$ cat src/rtl/xnor_bist_if.sv
// Start/done handshake and gate-side bus for the XNOR BIST sequencer.
// The slave side is the sequencer; the master side issues start and
// returns the gate output. With XNOR_BIST_FIRST_FAIL_EN defined, the
// first-failure capture signals are carried as well.
interface xnor_bist_if #(
  parameter int N_IN  = 3,
  parameter int ERR_W = 4
);
  logic             start;
  logic             gate_x;
  logic [N_IN-1:0]  gate_in;
  logic             busy;
  logic             done;
  logic             pass;
  logic [ERR_W-1:0] err_cnt;
`ifdef XNOR_BIST_FIRST_FAIL_EN
  logic [N_IN-1:0]  fail_vec;
  logic             fail_seen;
`endif

  modport master (
    output start,
    output gate_x,
    input  gate_in,
    input  busy,
    input  done,
    input  pass,
    input  err_cnt
`ifdef XNOR_BIST_FIRST_FAIL_EN
    ,
    input  fail_vec,
    input  fail_seen
`endif
  );

  modport slave (
    input  start,
    input  gate_x,
    output gate_in,
    output busy,
    output done,
    output pass,
    output err_cnt
`ifdef XNOR_BIST_FIRST_FAIL_EN
    ,
    output fail_vec,
    output fail_seen
`endif
  );
endinterface

$ cat src/rtl/xnor_bist_ctrl.sv
// BIST sequencer for an N_IN-input XNOR gate: sweeps every input vector,
// holds each for SETTLE_CYC+1 cycles, samples the gate in the last cycle
// and counts mismatches against ~^vec (saturating).
// Optional first-failure capture: define XNOR_BIST_FIRST_FAIL_EN.
//
// state  | meaning
// IDLE   | after reset, waiting for start
// SETTLE | vector applied, counting settle cycles
// CHECK  | sample gate_x, score, advance or finish
// DONE   | results held until start or rst
module xnor_bist_ctrl #(
  parameter int N_IN       = 3,
  parameter int SETTLE_CYC = 2,
  parameter int ERR_W      = 4
) (
  input  logic       clk,
  input  logic       rst,
  xnor_bist_if.slave bus
);

  localparam int CNT_W = (SETTLE_CYC > 1) ? $clog2(SETTLE_CYC) : 1;
  localparam logic [N_IN-1:0]  LAST_VEC = {N_IN{1'b1}};
  localparam logic [ERR_W-1:0] ERR_MAX  = {ERR_W{1'b1}};

  typedef enum logic [1:0] {IDLE, SETTLE, CHECK, DONE} state_t;

  state_t           state_q, state_d;
  logic [CNT_W-1:0] cnt_q, cnt_d;
  logic [N_IN-1:0]  vec_q, vec_d;
  logic [ERR_W-1:0] err_q, err_d;
  logic             busy_q, busy_d;
  logic             done_q, done_d;
  logic             pass_q, pass_d;
  logic             mismatch;
  logic [ERR_W-1:0] err_inc;

  assign mismatch = (bus.gate_x != ~^vec_q);
  assign err_inc  = (err_q == ERR_MAX) ? err_q : err_q + ERR_W'(1);

  // state and result registers
  always_ff @(posedge clk) begin
    if (rst) begin
      state_q <= IDLE;
      cnt_q   <= '0;
      vec_q   <= '0;
      err_q   <= '0;
      busy_q  <= 1'b0;
      done_q  <= 1'b0;
      pass_q  <= 1'b0;
    end else begin
      state_q <= state_d;
      cnt_q   <= cnt_d;
      vec_q   <= vec_d;
      err_q   <= err_d;
      busy_q  <= busy_d;
      done_q  <= done_d;
      pass_q  <= pass_d;
    end
  end

  // next-state: sweep sequencing and scoring
  always_comb begin
    state_d = state_q;
    cnt_d   = cnt_q;
    vec_d   = vec_q;
    err_d   = err_q;
    busy_d  = busy_q;
    done_d  = done_q;
    pass_d  = pass_q;
    unique case (state_q)
      IDLE, DONE: begin
        if (bus.start) begin
          state_d = SETTLE;
          cnt_d   = '0;
          vec_d   = '0;
          err_d   = '0;
          busy_d  = 1'b1;
          done_d  = 1'b0;
          pass_d  = 1'b0;
        end
      end
      SETTLE: begin
        if (cnt_q == CNT_W'(SETTLE_CYC - 1)) state_d = CHECK;
        else                                 cnt_d   = cnt_q + CNT_W'(1);
      end
      CHECK: begin
        if (mismatch) err_d = err_inc;
        if (vec_q == LAST_VEC) begin
          // the last vector stays applied through DONE
          state_d = DONE;
          busy_d  = 1'b0;
          done_d  = 1'b1;
          pass_d  = (err_d == '0);
        end else begin
          state_d = SETTLE;
          vec_d   = vec_q + N_IN'(1);
          cnt_d   = '0;
        end
      end
      default: state_d = IDLE;
    endcase
  end

`ifdef XNOR_BIST_FIRST_FAIL_EN
  logic [N_IN-1:0] fail_vec_q;
  logic            fail_seen_q;

  // latch the first failing vector of a sweep
  always_ff @(posedge clk) begin
    if (rst) begin
      fail_vec_q  <= '0;
      fail_seen_q <= 1'b0;
    end else if ((state_q == IDLE || state_q == DONE) && bus.start) begin
      fail_vec_q  <= '0;
      fail_seen_q <= 1'b0;
    end else if (state_q == CHECK && mismatch && !fail_seen_q) begin
      fail_vec_q  <= vec_q;
      fail_seen_q <= 1'b1;
    end
  end

  assign bus.fail_vec  = fail_vec_q;
  assign bus.fail_seen = fail_seen_q;
`endif

  assign bus.gate_in = vec_q;
  assign bus.busy    = busy_q;
  assign bus.done    = done_q;
  assign bus.pass    = pass_q;
  assign bus.err_cnt = err_q;

endmodule

$ cat src/flat_wrapper.sv
// flat-port wrapper written by rule: the top's interface ports become plain ports
module xnor_bist_ctrl_flat 
#(
  parameter int N_IN       = 3,
  parameter int SETTLE_CYC = 2,
  parameter int ERR_W      = 4
)
  (clk, rst, bus_start, bus_gate_x, bus_gate_in, bus_busy, bus_done, bus_pass, bus_err_cnt);
  xnor_bist_if #(.N_IN(N_IN), .ERR_W(ERR_W)) bus_i ();
  input  logic clk;
  input  logic rst;
  input wire logic [$bits(bus_i.start)-1:0] bus_start;
  input wire logic [$bits(bus_i.gate_x)-1:0] bus_gate_x;
  output wire logic [$bits(bus_i.gate_in)-1:0] bus_gate_in;
  output wire logic [$bits(bus_i.busy)-1:0] bus_busy;
  output wire logic [$bits(bus_i.done)-1:0] bus_done;
  output wire logic [$bits(bus_i.pass)-1:0] bus_pass;
  output wire logic [$bits(bus_i.err_cnt)-1:0] bus_err_cnt;
  assign bus_i.start = bus_start;
  assign bus_i.gate_x = bus_gate_x;
  assign bus_gate_in = bus_i.gate_in;
  assign bus_busy = bus_i.busy;
  assign bus_done = bus_i.done;
  assign bus_pass = bus_i.pass;
  assign bus_err_cnt = bus_i.err_cnt;
  xnor_bist_ctrl #(.N_IN(N_IN), .SETTLE_CYC(SETTLE_CYC), .ERR_W(ERR_W)) u_core (.clk(clk), .rst(rst), .bus(bus_i));
endmodule
$ cat config.mk
export PLATFORM = asap7
export DESIGN_NAME = xnor_bist_ctrl_flat
export DESIGN_NICKNAME = d
export VERILOG_FILES = /design/src/rtl/xnor_bist_if.sv /design/src/rtl/xnor_bist_ctrl.sv /design/src/flat_wrapper.sv
export SDC_FILE = /design/constraint.sdc
export NUM_CORES = 1
export LEC_CHECK = 0
export BUFFER_PORTS_ARGS = -buffer_cell BUFx2_ASAP7_75t_R
export CAP_MARGIN = 15
export CORE_MARGIN = 1
export CORE_UTILIZATION = 35
export CORNER = TC
export DETAILED_ROUTE_END_ITERATION = 10
export GPL_TIMING_DRIVEN = 1
export SLEW_MARGIN = 20
export SYNTH_ARGS = -nofsm -noshare
export SYNTH_HDL_FRONTEND = slang
export SYNTH_SLANG_ARGS = --single-unit
$ cat constraint.sdc
# times in ps, capacitances in fF
create_clock -name clk -period 286 [get_ports clk]
set_input_delay 57.2 -clock clk [delete_from_list [all_inputs] [get_ports clk]]
set_output_delay 57.2 -clock clk [all_outputs]
set_load 2 [all_outputs]
$ cat asap7_excerpts/config.mk
# From asap7/config.mk (excerpt)
# A value set with ?= is a default, which the design's own settings replace.
export DONT_USE_CELLS          = *x1p*_ASAP7* *xp*_ASAP7*
export DONT_USE_CELLS          += SDF* ICG*
export IO_PLACER_H             ?= M4
export IO_PLACER_V             ?= M5
export PLACE_DENSITY ?= 0.60
export MIN_ROUTING_LAYER       ?= M2
export MIN_CLK_ROUTING_LAYER   ?= M4
export MAX_ROUTING_LAYER       ?= M7
$ cat asap7_excerpts/tech.lef
# From asap7/lef/asap7_tech_1x_201209.lef (excerpt)
LAYER M2
  TYPE ROUTING ;
  DIRECTION HORIZONTAL ;
  WIDTH 0.018 ;
  PITCH 0.045 0.036 ;
END M2
LAYER M3
  TYPE ROUTING ;
  DIRECTION VERTICAL ;
  PITCH 0.036 ;
  WIDTH 0.018 ;
END M3
LAYER M4
  TYPE ROUTING ;
  DIRECTION HORIZONTAL ;
  PITCH 0.048 ;
  WIDTH 0.024 ;
END M4
LAYER M5
  TYPE ROUTING ;
  DIRECTION VERTICAL ;
  PITCH 0.048 ;
  WIDTH 0.024 ;
END M5
LAYER M6
  TYPE ROUTING ;
  DIRECTION HORIZONTAL ;
  PITCH 0.064 ;
  WIDTH 0.032 ;
END M6
LAYER M7
  TYPE ROUTING ;
  DIRECTION VERTICAL ;
  PITCH 0.064 ;
  WIDTH 0.032 ;
  TYPE ROUTING ;
  DIRECTION VERTICAL ;
END M7
# From asap7/lef/asap7sc7p5t_28_R_1x_220121a.lef (excerpt)
SITE asap7sc7p5t
  CLASS CORE ;
  SIZE 0.054 BY 0.270 ;
END asap7sc7p5t
$ cat asap7_excerpts/setRC.tcl
# From asap7/setRC.tcl (excerpt)
# Resistance in kohm and capacitance in fF, per um of wire. Final timing uses extracted values instead.
set_layer_rc -layer M2 -resistance 4.62311E-02 -capacitance 1.84542E-01
set_layer_rc -layer M3 -resistance 3.63251E-02 -capacitance 1.53955E-01
set_layer_rc -layer M4 -resistance 2.03083E-02 -capacitance 1.89434E-01
set_layer_rc -layer M5 -resistance 1.93005E-02 -capacitance 1.71593E-01
set_layer_rc -layer M6 -resistance 1.18619E-02 -capacitance 1.76146E-01
set_layer_rc -layer M7 -resistance 1.25311E-02 -capacitance 1.47030E-01
set_wire_rc -signal -resistance 3.23151E-02 -capacitance 1.73323E-01
set_wire_rc -clock -resistance 5.13971E-02 -capacitance 1.44549E-01
$ cat asap7_excerpts/cells.lib
/* Parts of the Liberty data used for synthesis and timing (excerpt, values as in the source).
   Cells: for some kinds of gate, the type with the most instances after synthesis (run 1). Some
   cells of the worst setup path after synthesis (run 1) are included. Some of that path's arcs have
   their delay table, with only the index points near the path's slews and loads. The other tables
   are samples, cut to their first index points. All files have the units and conditions of the
   first. Other cells, attributes and tables are omitted. */
/* asap7/lib/NLDM/asap7sc7p5t_AO_RVT_TT_nldm_211120.lib.gz */
library (asap7sc7p5t_AO_RVT_TT_nldm_211120) {
  delay_model : table_lookup;
  capacitive_load_unit (1,ff);
  leakage_power_unit : "1pW";
  time_unit : "1ps";
  voltage_unit : "1V";
  input_threshold_pct_fall : 50;
  input_threshold_pct_rise : 50;
  nom_temperature : 25;
  nom_voltage : 0.7;
  output_threshold_pct_fall : 50;
  output_threshold_pct_rise : 50;
  slew_lower_threshold_pct_fall : 10;
  slew_lower_threshold_pct_rise : 10;
  slew_upper_threshold_pct_fall : 90;
  slew_upper_threshold_pct_rise : 90;
  operating_conditions (PVT_0P7V_25C) {
    process : 1;
    temperature : 25;
    voltage : 0.7;
  }
  cell (AO21x1_ASAP7_75t_R) {
    area : 0.08748;
    leakage_power () {
      value : 121.333;
    }
    pin (Y) {
      direction : output;
      function : "(A1 * A2) + (B)";
    }
    pin (A1) {
      direction : input;
      capacitance : 0.556025;
      rise_capacitance : 0.556025;
      fall_capacitance : 0.547479;
    }
    pin (A2) {
      direction : input;
      capacitance : 0.57002;
      rise_capacitance : 0.57002;
      fall_capacitance : 0.56961;
    }
    pin (B) {
      direction : input;
      capacitance : 0.570737;
      rise_capacitance : 0.56451;
      fall_capacitance : 0.570737;
    }
  }
}
/* asap7/lib/NLDM/asap7sc7p5t_INVBUF_RVT_TT_nldm_220122.lib.gz */
library (asap7sc7p5t_INVBUF_RVT_TT_nldm_211120) {
  lu_table_template (delay_template_7x7_x1) {
    variable_1 : input_net_transition;
    variable_2 : total_output_net_capacitance;
  }
  cell (INVx1_ASAP7_75t_R) {
    area : 0.04374;
    leakage_power () {
      value : 51.1588;
    }
    pin (Y) {
      direction : output;
      function : "!A";
      timing () {
        related_pin : "A";
        timing_sense : negative_unate;
        timing_type : combinational;
        cell_rise (delay_template_7x7_x1) {
          index_1 ("20, 40, 80, 160");
          index_2 ("1.44, 2.88, 5.76");
          values ( \
            "15.2686, 21.1646, 32.4575", \
            "20.6986, 28.2361, 39.9619", \
            "28.1233, 38.7407, 54.3196", \
            "38.3047, 53.061, 74.7708" \
          );
        }
      }
    }
    pin (A) {
      direction : input;
      capacitance : 0.619928;
      rise_capacitance : 0.619928;
      fall_capacitance : 0.619647;
    }
  }
}
/* asap7/lib/NLDM/asap7sc7p5t_OA_RVT_TT_nldm_211120.lib.gz */
library (asap7sc7p5t_OA_RVT_TT_nldm_211120) {
  lu_table_template (delay_template_7x7_x1) {
    variable_1 : input_net_transition;
    variable_2 : total_output_net_capacitance;
  }
  cell (OA21x2_ASAP7_75t_R) {
    area : 0.10206;
    pin (Y) {
      direction : output;
      function : "(A1 * B) + (A2 * B)";
      timing () {
        related_pin : "A1";
        timing_sense : positive_unate;
        timing_type : combinational;
        cell_rise (delay_template_7x7_x1) {
          index_1 ("10, 20, 40");
          index_2 ("1.44, 2.88, 5.76");
          values ( \
            "22.5516, 26.2269, 32.6024", \
            "25.8528, 29.4723, 35.859", \
            "31.4207, 35.1185, 41.488" \
          );
        }
      }
    }
    pin (A1) {
      direction : input;
      capacitance : 0.554684;
      rise_capacitance : 0.547145;
      fall_capacitance : 0.554684;
    }
    pin (A2) {
      direction : input;
      capacitance : 0.584891;
      rise_capacitance : 0.583924;
      fall_capacitance : 0.584891;
    }
    pin (B) {
      direction : input;
      capacitance : 0.572654;
      rise_capacitance : 0.572654;
      fall_capacitance : 0.565111;
    }
  }
}
/* asap7/lib/NLDM/asap7sc7p5t_SEQ_RVT_TT_nldm_220123.lib */
library (asap7sc7p5t_SEQ_RVT_TT_nldm_220123) {
  lu_table_template (delay_template_7x7) {
    variable_1 : input_net_transition;
    variable_2 : total_output_net_capacitance;
  }
  power_lut_template (passive_power_template_7x1) {
    variable_1 : input_transition_time;
  }
  cell (DFFHQNx1_ASAP7_75t_R) {
    area : 0.2916;
    leakage_power () {
      value : 229.737;
    }
    pin (QN) {
      direction : output;
      function : "IQN";
      timing () {
        related_pin : "CLK";
        timing_sense : non_unate;
        timing_type : rising_edge;
        cell_fall (delay_template_7x7) {
          index_1 ("5, 10, 20");
          index_2 ("1.44, 2.88, 5.76, 11.52");
          values ( \
            "50.6291, 58.9449, 71.3712, 92.0028", \
            "52.3665, 60.6831, 73.1098, 93.7363", \
            "55.6394, 63.9543, 76.3841, 97.0178" \
          );
        }
      }
    }
    pin (CLK) {
      direction : input;
      capacitance : 0.474736;
      rise_capacitance : 0.474467;
      fall_capacitance : 0.474736;
      internal_power () {
        when : "(!D * !QN)";
        fall_power (passive_power_template_7x1) {
          index_1 ("5, 10");
          values ( \
            "0.573837, 0.570405" \
          );
        }
      }
    }
    pin (D) {
      direction : input;
      capacitance : 0.558822;
      rise_capacitance : 0.558822;
      fall_capacitance : 0.555706;
    }
    ff (IQN,IQNN) {
      clocked_on : "CLK";
      next_state : "!D";
    }
  }
}
/* asap7/lib/NLDM/asap7sc7p5t_SIMPLE_RVT_TT_nldm_211120.lib.gz */
library (asap7sc7p5t_SIMPLE_RVT_TT_nldm_211120) {
  lu_table_template (delay_template_7x7_x1) {
    variable_1 : input_net_transition;
    variable_2 : total_output_net_capacitance;
  }
  cell (AND3x1_ASAP7_75t_R) {
    area : 0.08748;
    pin (Y) {
      direction : output;
      function : "(A * B * C)";
      timing () {
        related_pin : "A";
        timing_sense : positive_unate;
        timing_type : combinational;
        cell_rise (delay_template_7x7_x1) {
          index_1 ("10, 20, 40, 80");
          index_2 ("0.72, 1.44");
          values ( \
            "23.199, 27.0287", \
            "26.0651, 29.7847", \
            "30.938, 34.7693", \
            "37.527, 41.366" \
          );
        }
      }
    }
    pin (A) {
      direction : input;
      capacitance : 0.589755;
      rise_capacitance : 0.589102;
      fall_capacitance : 0.589755;
    }
    pin (B) {
      direction : input;
      capacitance : 0.553015;
      rise_capacitance : 0.553015;
      fall_capacitance : 0.541101;
    }
    pin (C) {
      direction : input;
      capacitance : 0.55229;
      rise_capacitance : 0.55229;
      fall_capacitance : 0.539277;
    }
  }
  cell (AND5x1_ASAP7_75t_R) {
    area : 0.11664;
    pin (Y) {
      direction : output;
      function : "(A * B * C * D * E)";
      timing () {
        related_pin : "A";
        timing_sense : positive_unate;
        timing_type : combinational;
        cell_rise (delay_template_7x7_x1) {
          index_1 ("20, 40, 80, 160");
          index_2 ("5.76, 11.52");
          values ( \
            "58.4816, 82.0331", \
            "63.8205, 87.3879", \
            "71.99, 95.6801", \
            "82.4353, 106.597" \
          );
        }
      }
    }
    pin (A) {
      direction : input;
      capacitance : 0.515454;
      rise_capacitance : 0.513543;
      fall_capacitance : 0.515454;
    }
    pin (B) {
      direction : input;
      capacitance : 0.467662;
      rise_capacitance : 0.467662;
      fall_capacitance : 0.45698;
    }
    pin (C) {
      direction : input;
      capacitance : 0.466734;
      rise_capacitance : 0.466734;
      fall_capacitance : 0.454886;
    }
    pin (D) {
      direction : input;
      capacitance : 0.468173;
      rise_capacitance : 0.468173;
      fall_capacitance : 0.455267;
    }
    pin (E) {
      direction : input;
      capacitance : 0.505024;
      rise_capacitance : 0.505024;
      fall_capacitance : 0.491115;
    }
  }
}
* Word-level counts from Yosys, hierarchy flattened *
Index checks and enable logic that the tools add are counted.

cells by class
  equality and inequality tests = 10
  add/sub/neg operators = 3
  reduce and logical (&&, ||, !) cells = 10
  muxes and demuxes = 23

operator list
  cell                                                                     number
  4-bit 2-to-1 mux                                                         4
  4-bit one-hot mux with 2 select lines                                    1
  1-bit 2-to-1 mux                                                         7
  2-bit 2-to-1 mux                                                         3
  3-bit 2-to-1 mux                                                         2
  1-bit one-hot mux with 2 select lines                                    3
  2-bit one-hot mux with 3 select lines                                    1
  3-bit one-hot mux with 2 select lines                                    1
  2-bit AND reduction                                                      3
  3-bit AND reduction                                                      2
  4-bit by 1-bit adder with 4-bit output, second input constant            1
  2-bit equality test, second input constant                               2
  4-bit equality test, second input constant                               1
  4-bit logical NOT                                                        1
  2-bit by 1-bit inequality test with 1-bit output, second input constant  2
  2-bit inequality test, second input constant                             2
  3-bit by 1-bit adder with 3-bit output, second input constant            1
  3-bit equality test, second input constant                               1
  1-bit one-hot mux with 3 select lines                                    1
  3-bit XNOR reduction                                                     1
  2-bit by 1-bit equality test with 1-bit output, second input constant    1
  2-bit logical NOT                                                        1
  2-bit nonzero test                                                       1
  2-bit OR reduction                                                       1
  other kinds (2)                                                          2

storage, ports and cells
  logic and storage cells = 53
  input port bits = 4
  flip-flop bits (word level) = 13
  output and inout bits = 10

* Logic depth before layout (Yosys ltp) *
Gate-level depths: netlist (run 1).

  word-level depth = 7
  gate-level depth with buffers = 5
  depth with buffers taken out = 4

* Worst setup path after synthesis (run 1) *
OpenSTA, ideal clock, no wires.

  path type = register to register
  start = register u_core.state_q[1]
  end = register u_core.pass_q (netlist: u_core.bus.pass)
  setup slack = 66.6 ps
  library setup time = 18.4 ps
  data required time = 267.6 ps
  buffers on the path = 0
  cell stages (with the launch flop) = 5
  arrival time = 201.0 ps
  cell sequence = DFFHQNx1 -> INVx1 -> AND5x1 -> AND3x1 -> OA21x2

between the ends
  cells in the longest elaborated chain, start to end = 4

RTL lines
  what                                                                          line                  text
  start, declared                                                               xnor_bist_ctrl.sv:27  state_t state_q, state_d;
  start signal, assigned                                                        xnor_bist_ctrl.sv:51  state_q <= state_d;
  2-bit equality test / 2-bit logical NOT (equally long branches)               xnor_bist_ctrl.sv:70  unique case (state_q)
  2-bit OR reduction                                                            xnor_bist_ctrl.sv:70
  2-bit inequality test (no line) / 2-bit nonzero test (equally long branches)  -
  3-bit AND reduction (no line)                                                 -
  end signal, assigned                                                          xnor_bist_ctrl.sv:57  pass_q <= pass_d;
  end, declared                                                                 xnor_bist_ctrl.sv:33  logic pass_q, pass_d;

Several ways; a longest one is shown, not always the timed one.
A chain may end at the register's enable or synchronous reset.

* Worst setup path in the final report (run 1) *
  start = register u_core.vec_q[0] (netlist: u_core.bus.gate_in[0])
  end = output bus_gate_in[0]

RTL lines
  what                    line                  text
  start, declared         xnor_bist_ctrl.sv:29  logic [N_IN-1:0] vec_q, vec_d;
  start signal, assigned  xnor_bist_ctrl.sv:53  vec_q <= vec_d;
  end, declared           flat_wrapper.sv:14    output wire logic [$bits(bus_i.gate_in)-1:0] bus_gate_in;

No word-level cell between the ends.

* Cells and area after synthesis (run 1), for the excerpt's cell types *
cells by type
  cell type         number  total area (um^2)
  INVx1             16      0.700
  DFFHQNx1          13      3.791
  AO21x1            8       0.700
  OA21x2            7       0.714
  AND3x1            2       0.175
  AND5x1            1       0.117
  other types (22)  39      4.607
  all cells         86      10.804

* Cell delays on the worst setup path before layout (run 1) *
OpenSTA, ideal clock, no wires.

launch
  path type = register to register
  clock arrival at the launching flip-flop = 0.0 ps

arcs
  cell type  pins     edges       input slew (ps)  load capacitance (fF)  cell delay (ps)  output arrival (ps)
  DFFHQNx1   CLK->QN  rise->fall  0.0              4.77                   65.4             65.4
  INVx1      A->Y     fall->rise  46.9             4.22                   35.8             101.2
  AND5x1     A->Y     rise->rise  46.1             2.36                   51.2             152.3
  AND3x1     A->Y     rise->rise  30.9             0.55                   27.8             180.1
  OA21x2     A1->Y    rise->rise  11.8             0.56                   20.9             201.0

at the end point
  arrival time = 201.0 ps
  data required time = 267.6 ps
  setup slack = 66.6 ps

==> results of run 1 <==
## sequential cells by signal (all words and copies together), names as in the netlist
name,count
u_core.bus.done,1
u_core.cnt_q,1
u_core.bus.pass,1
u_core.bus.gate_in,3
u_core.bus.busy,1
u_core.bus.err_cnt,4
u_core.state_q,2
## power by group
group          internal (W)  total [W]  switching, W
clock network     0.0000142  0.0000328     0.0000185
registers         0.0000551  0.0000572    0.00000211
logic            0.00000662  0.0000136    0.00000693
## kinds of logic (layout without fill, tap and decap cells)
kind of cell               Yosys count  after routing  synth area share [%]
AOI/OAI and AO/OA                   25             25                  26.6
xor gates and xnor gates             5              5                  7.56
adders and majority gates            1              1                  1.21
buffers and inverters               18             34                  7.96
DFF                                 13             13                  35.1
and+or+nand+nor                     24             24                  21.6
## through the flow
| stage | utilization (%) | total power (W) | hold WS, ps | std cells | area [sq um] |
|---|---|---|---|---|---|
| 2_1_floorplan | - | 0.0000702 | 51.9 | 86 | 10.8 |
| 3_3_place_gp | 43.2 | 0.0000730 | 65.2 | 138 | 12.8 |
| 3_5_place_dp | 43.2 | 0.0000731 | 64.1 | 138 | 12.8 |
| 4_1_cts | 44.2 | 0.000104 | 30.0 | 142 | 13.1 |
| 5_1_grt | 44.2 | 0.000106 | 29.0 | 142 | 13.1 |
| 6_report | 44.2 | 0.000104 | 29.7 | 142 | 13.1 |
## worst max-delay path, stage by stage (launching register included)
cell      delay, ps
DFFHQNx1         75
INVx1            30
BUFx2            28
## worst min path at each step
stage,cells past startpoint,end,slack (ps)
finish,2,u_core.bus.gate_in[0],30
global route,2,u_core.bus.gate_in[0],29
CTS,2,u_core.bus.gate_in[0],30
detailed placement,1,u_core.bus.gate_in[2],64
global placement,1,u_core.bus.gate_in[2],65
floorplan,1,u_core.bus.gate_in[0],52
## layout make-up
cell class | instances | area, sq um
multi-input cells | 55 | 6.15
well taps | 40 | 1.17
repair buffers | 14 | 1.04
clock buffers | 4 | 0.292
fillers | 161 | 16.6
flip-flops and latches | 13 | 3.79
inverters | 16 | 0.700
## layout by cell type, fill, tap and decap left out, types with 2 or more instances in the layout
| cell type | instances |
|---|---|
| BUFx2 | 17 |
| OA211x2 | 2 |
| INVx1 | 16 |
| DFFHQNx1 | 13 |
| AO33x2 | 2 |
| XNOR2x2 | 2 |
| AO21x1 | 8 |
| AND3x1 | 2 |
| OR3x1 | 4 |
| XOR2x2 | 2 |
| AOI21x1 | 3 |
| OA21x2 | 7 |
| AND2x2 | 4 |
| NOR2x1 | 3 |
| OR4x1 | 2 |
| NAND2x1 | 3 |
## metal layers
layer  wire, um  global-route usage (%)  vias to the layer above  part of all wire, %
M1            -                       -                      331                    -
M6            0                       0                        0                    0
M3           91                    8.47                       47                   46
M5           11                    2.79                        0                  5.6
M4           15                    1.80                       14                  7.6
M7            0                       0                        -                    0
M2           79                    9.76                      431                   40
==> metrics.md, run 1 <==
| Metric | Value |
|---|---|
| Vias | `823` |
| Hold_buf cts | `0` |
| Fin. Hold Viols | `0` |
| Initial DRC count | `1` |
| Max Cap Viol | `0` |
| Nets@finish | `107` |
| Min Clock Period, post-route | `234 ps` |
| Final HPWL DP | `152 um` |
| Area Overhead vs Synth | `21.6%` |
| Die Ht | `7.56 um` |
| Worst slew margin | `72.2%` |
| Worst-path clk slew | `25 ps` |
| Root Driver | `BUFx2` |
| Final wirelength | `197 um` |
| Critical path capture point type | `primary output` |
| Via-per-instance ratio | `5.80` |
| IO buf count | `13` |
| Vias in the first global route | `777` |
| Cts repair resizes | `0` |
| FF-to-FF setup slack | `54 ps` |
| Proportion of layout cells with a drive suffix above 1 | `40.2%` |
| Die area | `57.1 sq um` |
| Run status | `finished clean` |
| Synthesis Warnings | `1` |
| Post-Syn Area | `10.8 sq um` |
| First-pass GRT wire length | `338 um` |
| Most common library cells after synthesis | `INVx1, DFFHQNx1, AO21x1` |
| Post-place setup slack | `55.2 ps` |
| R2r worst-path depth | `4` |
| Post-synth top flop | `DFFHQNx1` |
| Final Max Slew Viols | `0` |
| PD cells | `7880 nW/um^2` |
| Register area share after synthesis | `35.1%` |
| Num rows | `20` |
| Post-synthesis cell count | `86` |
| Final ANT Viol Nets | `0` |
| Hold/Removal Path Class | `in2reg` |
| Hold Startpoint | `rst` |
| Pre-antenna DRT Iters | `2` |
| Largest cells by area after synthesis | `DFFHQNx1, OA21x2, AO21x1` |
| Num CTS Buffers | `3` |
| Clock sink count | `13` |
| DRC | `0` |
| PnR worst setup slack | `51.8 ps` |
| Gr usage total | `4.62%` |
| Post-synth top area share | `35.1%` |
| CTS Buffer Depth | `2` |
| Mean Syn Cell Area | `0.126 sq um` |
| Crit Path Class | `reg2out` |
| Period utilization | `81.9%` |
| R2R Path Start | `u_core.bus.gate_in[0]` |
| TritonCTS clock tree | `built` |
| Crit path from | `u_core.bus.gate_in[0]` |
| Max Freq | `4.27 GHz` |
| Overflow after GRT | `0` |
| Cell leakage power | `11.7 nW` |
| Cell taking the most area after synthesis | `DFFHQNx1` |
| Post-CTS setup buffers | `0` |
| Setup Viol. Count Final | `0` |
| GP Congestion | `0.469` |
| Seq cells post-synth | `13` |
| WP data required | `229 ps` |
| H-tree depth | `1` |
| DIE WIDTH | `7.56 um` |
| CP Launch Type | `flop` |
| Post-synthesis cell type count | `28` |
| Worst-Skew Late Latency | `42 ps` |
| Max Fanout on Critical Path | `6` |
| Starting Density | `36.3%` |
| Diodes inserted | `0` |
| Synth async-reset ratio | `0%` |
| Syn nets | `90` |
| Critical path endpoint | `bus_gate_in[0]` |
| RSZ-0062 raised after global routing | `no` |
| Worst path arrival time | `177 ps` |
| Largest net degree at the start of global routing | `12` |
| Core Region | `29.7 sq um` |
| Count leader, synth | `INVx1` |
| IO Pins | `14` |
| Slew @ Worst Pin | `88.9 ps` |
| Clk_skew | `2.59 ps` |
| Max VDD drop | `3.85 mV` |
| Fin Setup TNS | `0 ps` |
| WL per Instance | `1.39 um` |
| Worst reg2reg path endpoint | `u_core.bus.err_cnt[1]` |
Power figures use the tool's default switching activity.
==> run 2, diff against run 1 <==
- ABC_AREA: unset -> 1
- clock period: 286 -> 195 ps (I/O delays scaled with it)
==> run 2 against run 1 <==
Against the previous run:
- the run now ends with setup timing unresolved
- first-iteration DRC count rose to 14 times the previous value
- setup slack lost 93 ps
- register-to-register slack got worse by 95 ps
- routed wire length increased by 10%
- critical path depth grew 5
- core utilization increased by 6.8 points
- highest routed layer unchanged
==> metrics.md, run 2 <==
| Metric | Value |
|---|---|
| Setup Viol. Count Final | `16` |
| Count leader, synth | `INVx1` |
| Slowest cell delay on critical path | `73 ps` |
| CTS Buffer Depth | `2` |
| Core Region | `33.1 sq um` |
| Die area | `61.9 sq um` |
| Largest cells by area after synthesis | `DFFHQNx1, AO21x1, INVx1` |
| Post-synth top area share | `31.4%` |
| Fin. Hold Viols | `0` |
| Seq cells post-synth | `13` |
| WP data required | `225 ps` |
| Failing checks | `setup timing` |
| Total Power | `0.000240 W` |
| Critical path capture point type | `flop` |
| Commonest non-fill, non-tap cells in the layout | `BUFx3, DFFHQNx1, INVx1, BUFx2, INVx2` |
| Num rows | `21` |
| Worst-Skew Late Latency | `41 ps` |
| Syn nets | `105` |
| Proportion of layout cells with a drive suffix above 1 | `53.2%` |
| Vias in the first global route | `885` |
| Area Overhead vs Synth | `39.8%` |
| Hold_buf cts | `0` |
| Worst slew margin | `83.2%` |
| Max reg flops | `4` |
| Via-per-instance ratio | `5.14` |
| Die Ht | `7.87 um` |
| Post-synthesis cell count | `101` |
| Post-Syn Area | `12.1 sq um` |
| PnR worst setup slack | `-41.0 ps` |
| Finished Core Util | `51.0%` |
| Post-route insts no fill | `181` |
| RSZ-0062 raised after global routing | `yes` |
| Clk_skew | `1.94 ps` |
| Slew @ Worst Pin | `53.8 ps` |
| Post-synth top flop | `DFFHQNx1` |
| TritonCTS clock tree | `built` |
| Vias | `930` |
| Post-synthesis cell type count | `23` |
| Cells along the critical path | `XNOR2x2, NAND2x2, NAND2x2, NOR2x1, AOI21x1, NOR2x1, OA21x2` |
| Pre-antenna DRT Iters | `2` |
| Max VDD drop | `7.56 mV` |
| PD cells | `14200 nW/um^2` |
| CP Launch Type | `flop` |
| Power share of the clock group | `18.9%` |
| Starting Density | `36.5%` |
| Run status | `complete, but fails checks` |
| Num CTS Buffers | `3` |
| DIE WIDTH | `7.87 um` |
| Cell leakage power | `16.9 nW` |
| Synth async-reset ratio | `0%` |
| IO Pins | `14` |
| First-pass GRT wire length | `364 um` |
| Switching share of total power | `34.2%` |
| GP Congestion | `0.469` |
| Final ANT Viol Nets | `0` |
| Top delay family on crit path | `flip-flops` |
| Gr usage total | `4.70%` |
| Final Max Slew Viols | `0` |
| Nets@finish | `144` |
| Internal Dissipation | `0.000158 W` |
| Worst-path clk slew | `24 ps` |
| Period utilization | `121%` |
| Largest net degree at the start of global routing | `10` |
| Placed cells | `173` |
| Fin Setup TNS | `-361 ps` |
| Clock sink count | `13` |
| CP bufs+invs | `0` |
| Most common library cells after synthesis | `INVx1, DFFHQNx1, AO21x1` |
| Max Freq | `4.24 GHz` |
| Synthesis Warnings | `1` |
| Logic gate share of total power | `42.1%` |
| Register area share after synthesis | `31.4%` |
| WL per Instance | `1.20 um` |
| Cell taking the most area after synthesis | `DFFHQNx1` |
| Commonest non-fill, non-tap cell in the layout | `BUFx3` |
| Net Switching | `0.0000820 W` |
| Final HPWL DP | `175 um` |
| Mean Syn Cell Area | `0.119 sq um` |
| Min Clock Period, post-route | `236 ps` |
| Max Fanout on Critical Path | `4` |
| Max Cap Viol | `0` |
| Crit Path Class | `reg2reg` |
| Diodes inserted | `0` |
| H-tree depth | `1` |
| Initial DRC count | `14` |
| Sequential share of power | `39.0%` |
| IO buf count | `13` |
| Overflow after GRT | `0` |
| Root Driver | `BUFx2` |
| CP max stage cell | `DFFHQNx1` |
| Final wirelength | `217 um` |
| Hold/Removal Path Class | `in2reg` |
| DRC | `0` |
| Worst path arrival time | `266 ps` |
==> run 2: cell count changes after synthesis, moves of 5 or more <==
cell / before / now
NAND2x2: 0 / 5
NOR2x1: 3 / 8
NAND2x1: 3 / 9
OA21x2: 7 / 2
==> run 2: final timing paths <==
check                        start  cells after the start  slack [ps]               endpoint
min                            rst                      2           8        u_core.bus.pass
max reg2reg  u_core.bus.gate_in[0]                      7         -41  u_core.bus.err_cnt[2]
min reg2reg        u_core.bus.done                      2          64        u_core.bus.done
max          u_core.bus.gate_in[0]                      7         -41  u_core.bus.err_cnt[2]
==> run 2: per-stage QoR <==
step,cell area (sq um),worst slack (ps),hold slack (ps)
after floorplan,12.1,-41.0,33.7
after global placement,15.7,-36.8,55.9
after detailed placement,15.7,-41.6,56.4
after CTS,16.7,-40.9,7.30
after global routing,16.9,-48.5,6.52
final,16.9,-41.0,7.69
==> run 2: cell families (layout without fill, tap and decap cells) <==
group | count (synthesis) | in the layout | synth area share, %
flip-flops | 13 | 13 | 31.4
XOR/XNOR | 5 | 5 | 6.77
buffers and inverters | 21 | 59 | 7.98
AO/OA/AOI/OAI | 23 | 23 | 20.3
AND/OR/NAND/NOR | 39 | 39 | 33.5
==> run 2: cell type report <==
class                      count  area (sq um)
fill                         188          16.2
multi-input combinational     67          7.38
sequential                    13          3.79
timing repair buffer          34          3.11
tap                           42          1.22
inverter                      21          1.06
clock buffer                   4         0.292
==> run 2: routing by layer <==
metal	wire length (um)	track usage (%)
M3	108	9.57
M7	0	0
M4	17	2.36
M2	82	9.88
M6	0	0
M5	8	1.15
==> run 2: what timing repair did <==
item                                    CTS  global route
pin swaps                                 8             8
setup buffers                             4             1
gates resized for setup                  11             6
endpoints found under the setup margin   19            20
==> run 2: power groups by stage <==
| stage | clock (W) | sequential (W) | combinational (W) |
|---|---|---|---|
| global placement | 0 | 0.0000967 | 0.0000906 |
| floorplan | 0 | 0.0000970 | 0.0000666 |
| CTS | 0.0000466 | 0.0000936 | 0.000100 |
| global route | 0.0000492 | 0.0000940 | 0.000106 |
| finish | 0.0000452 | 0.0000936 | 0.000101 |
| detailed placement | 0 | 0.0000969 | 0.0000914 |
==> run 2: worst register-to-register path, delay by kind of cell (launching register included) <==
family           cells  stage delay [ps]
XOR/XNOR             1               50
AO/OA/AOI/OAI        2               38
AND/OR/NAND/NOR      4               65
flip-flops           1               73
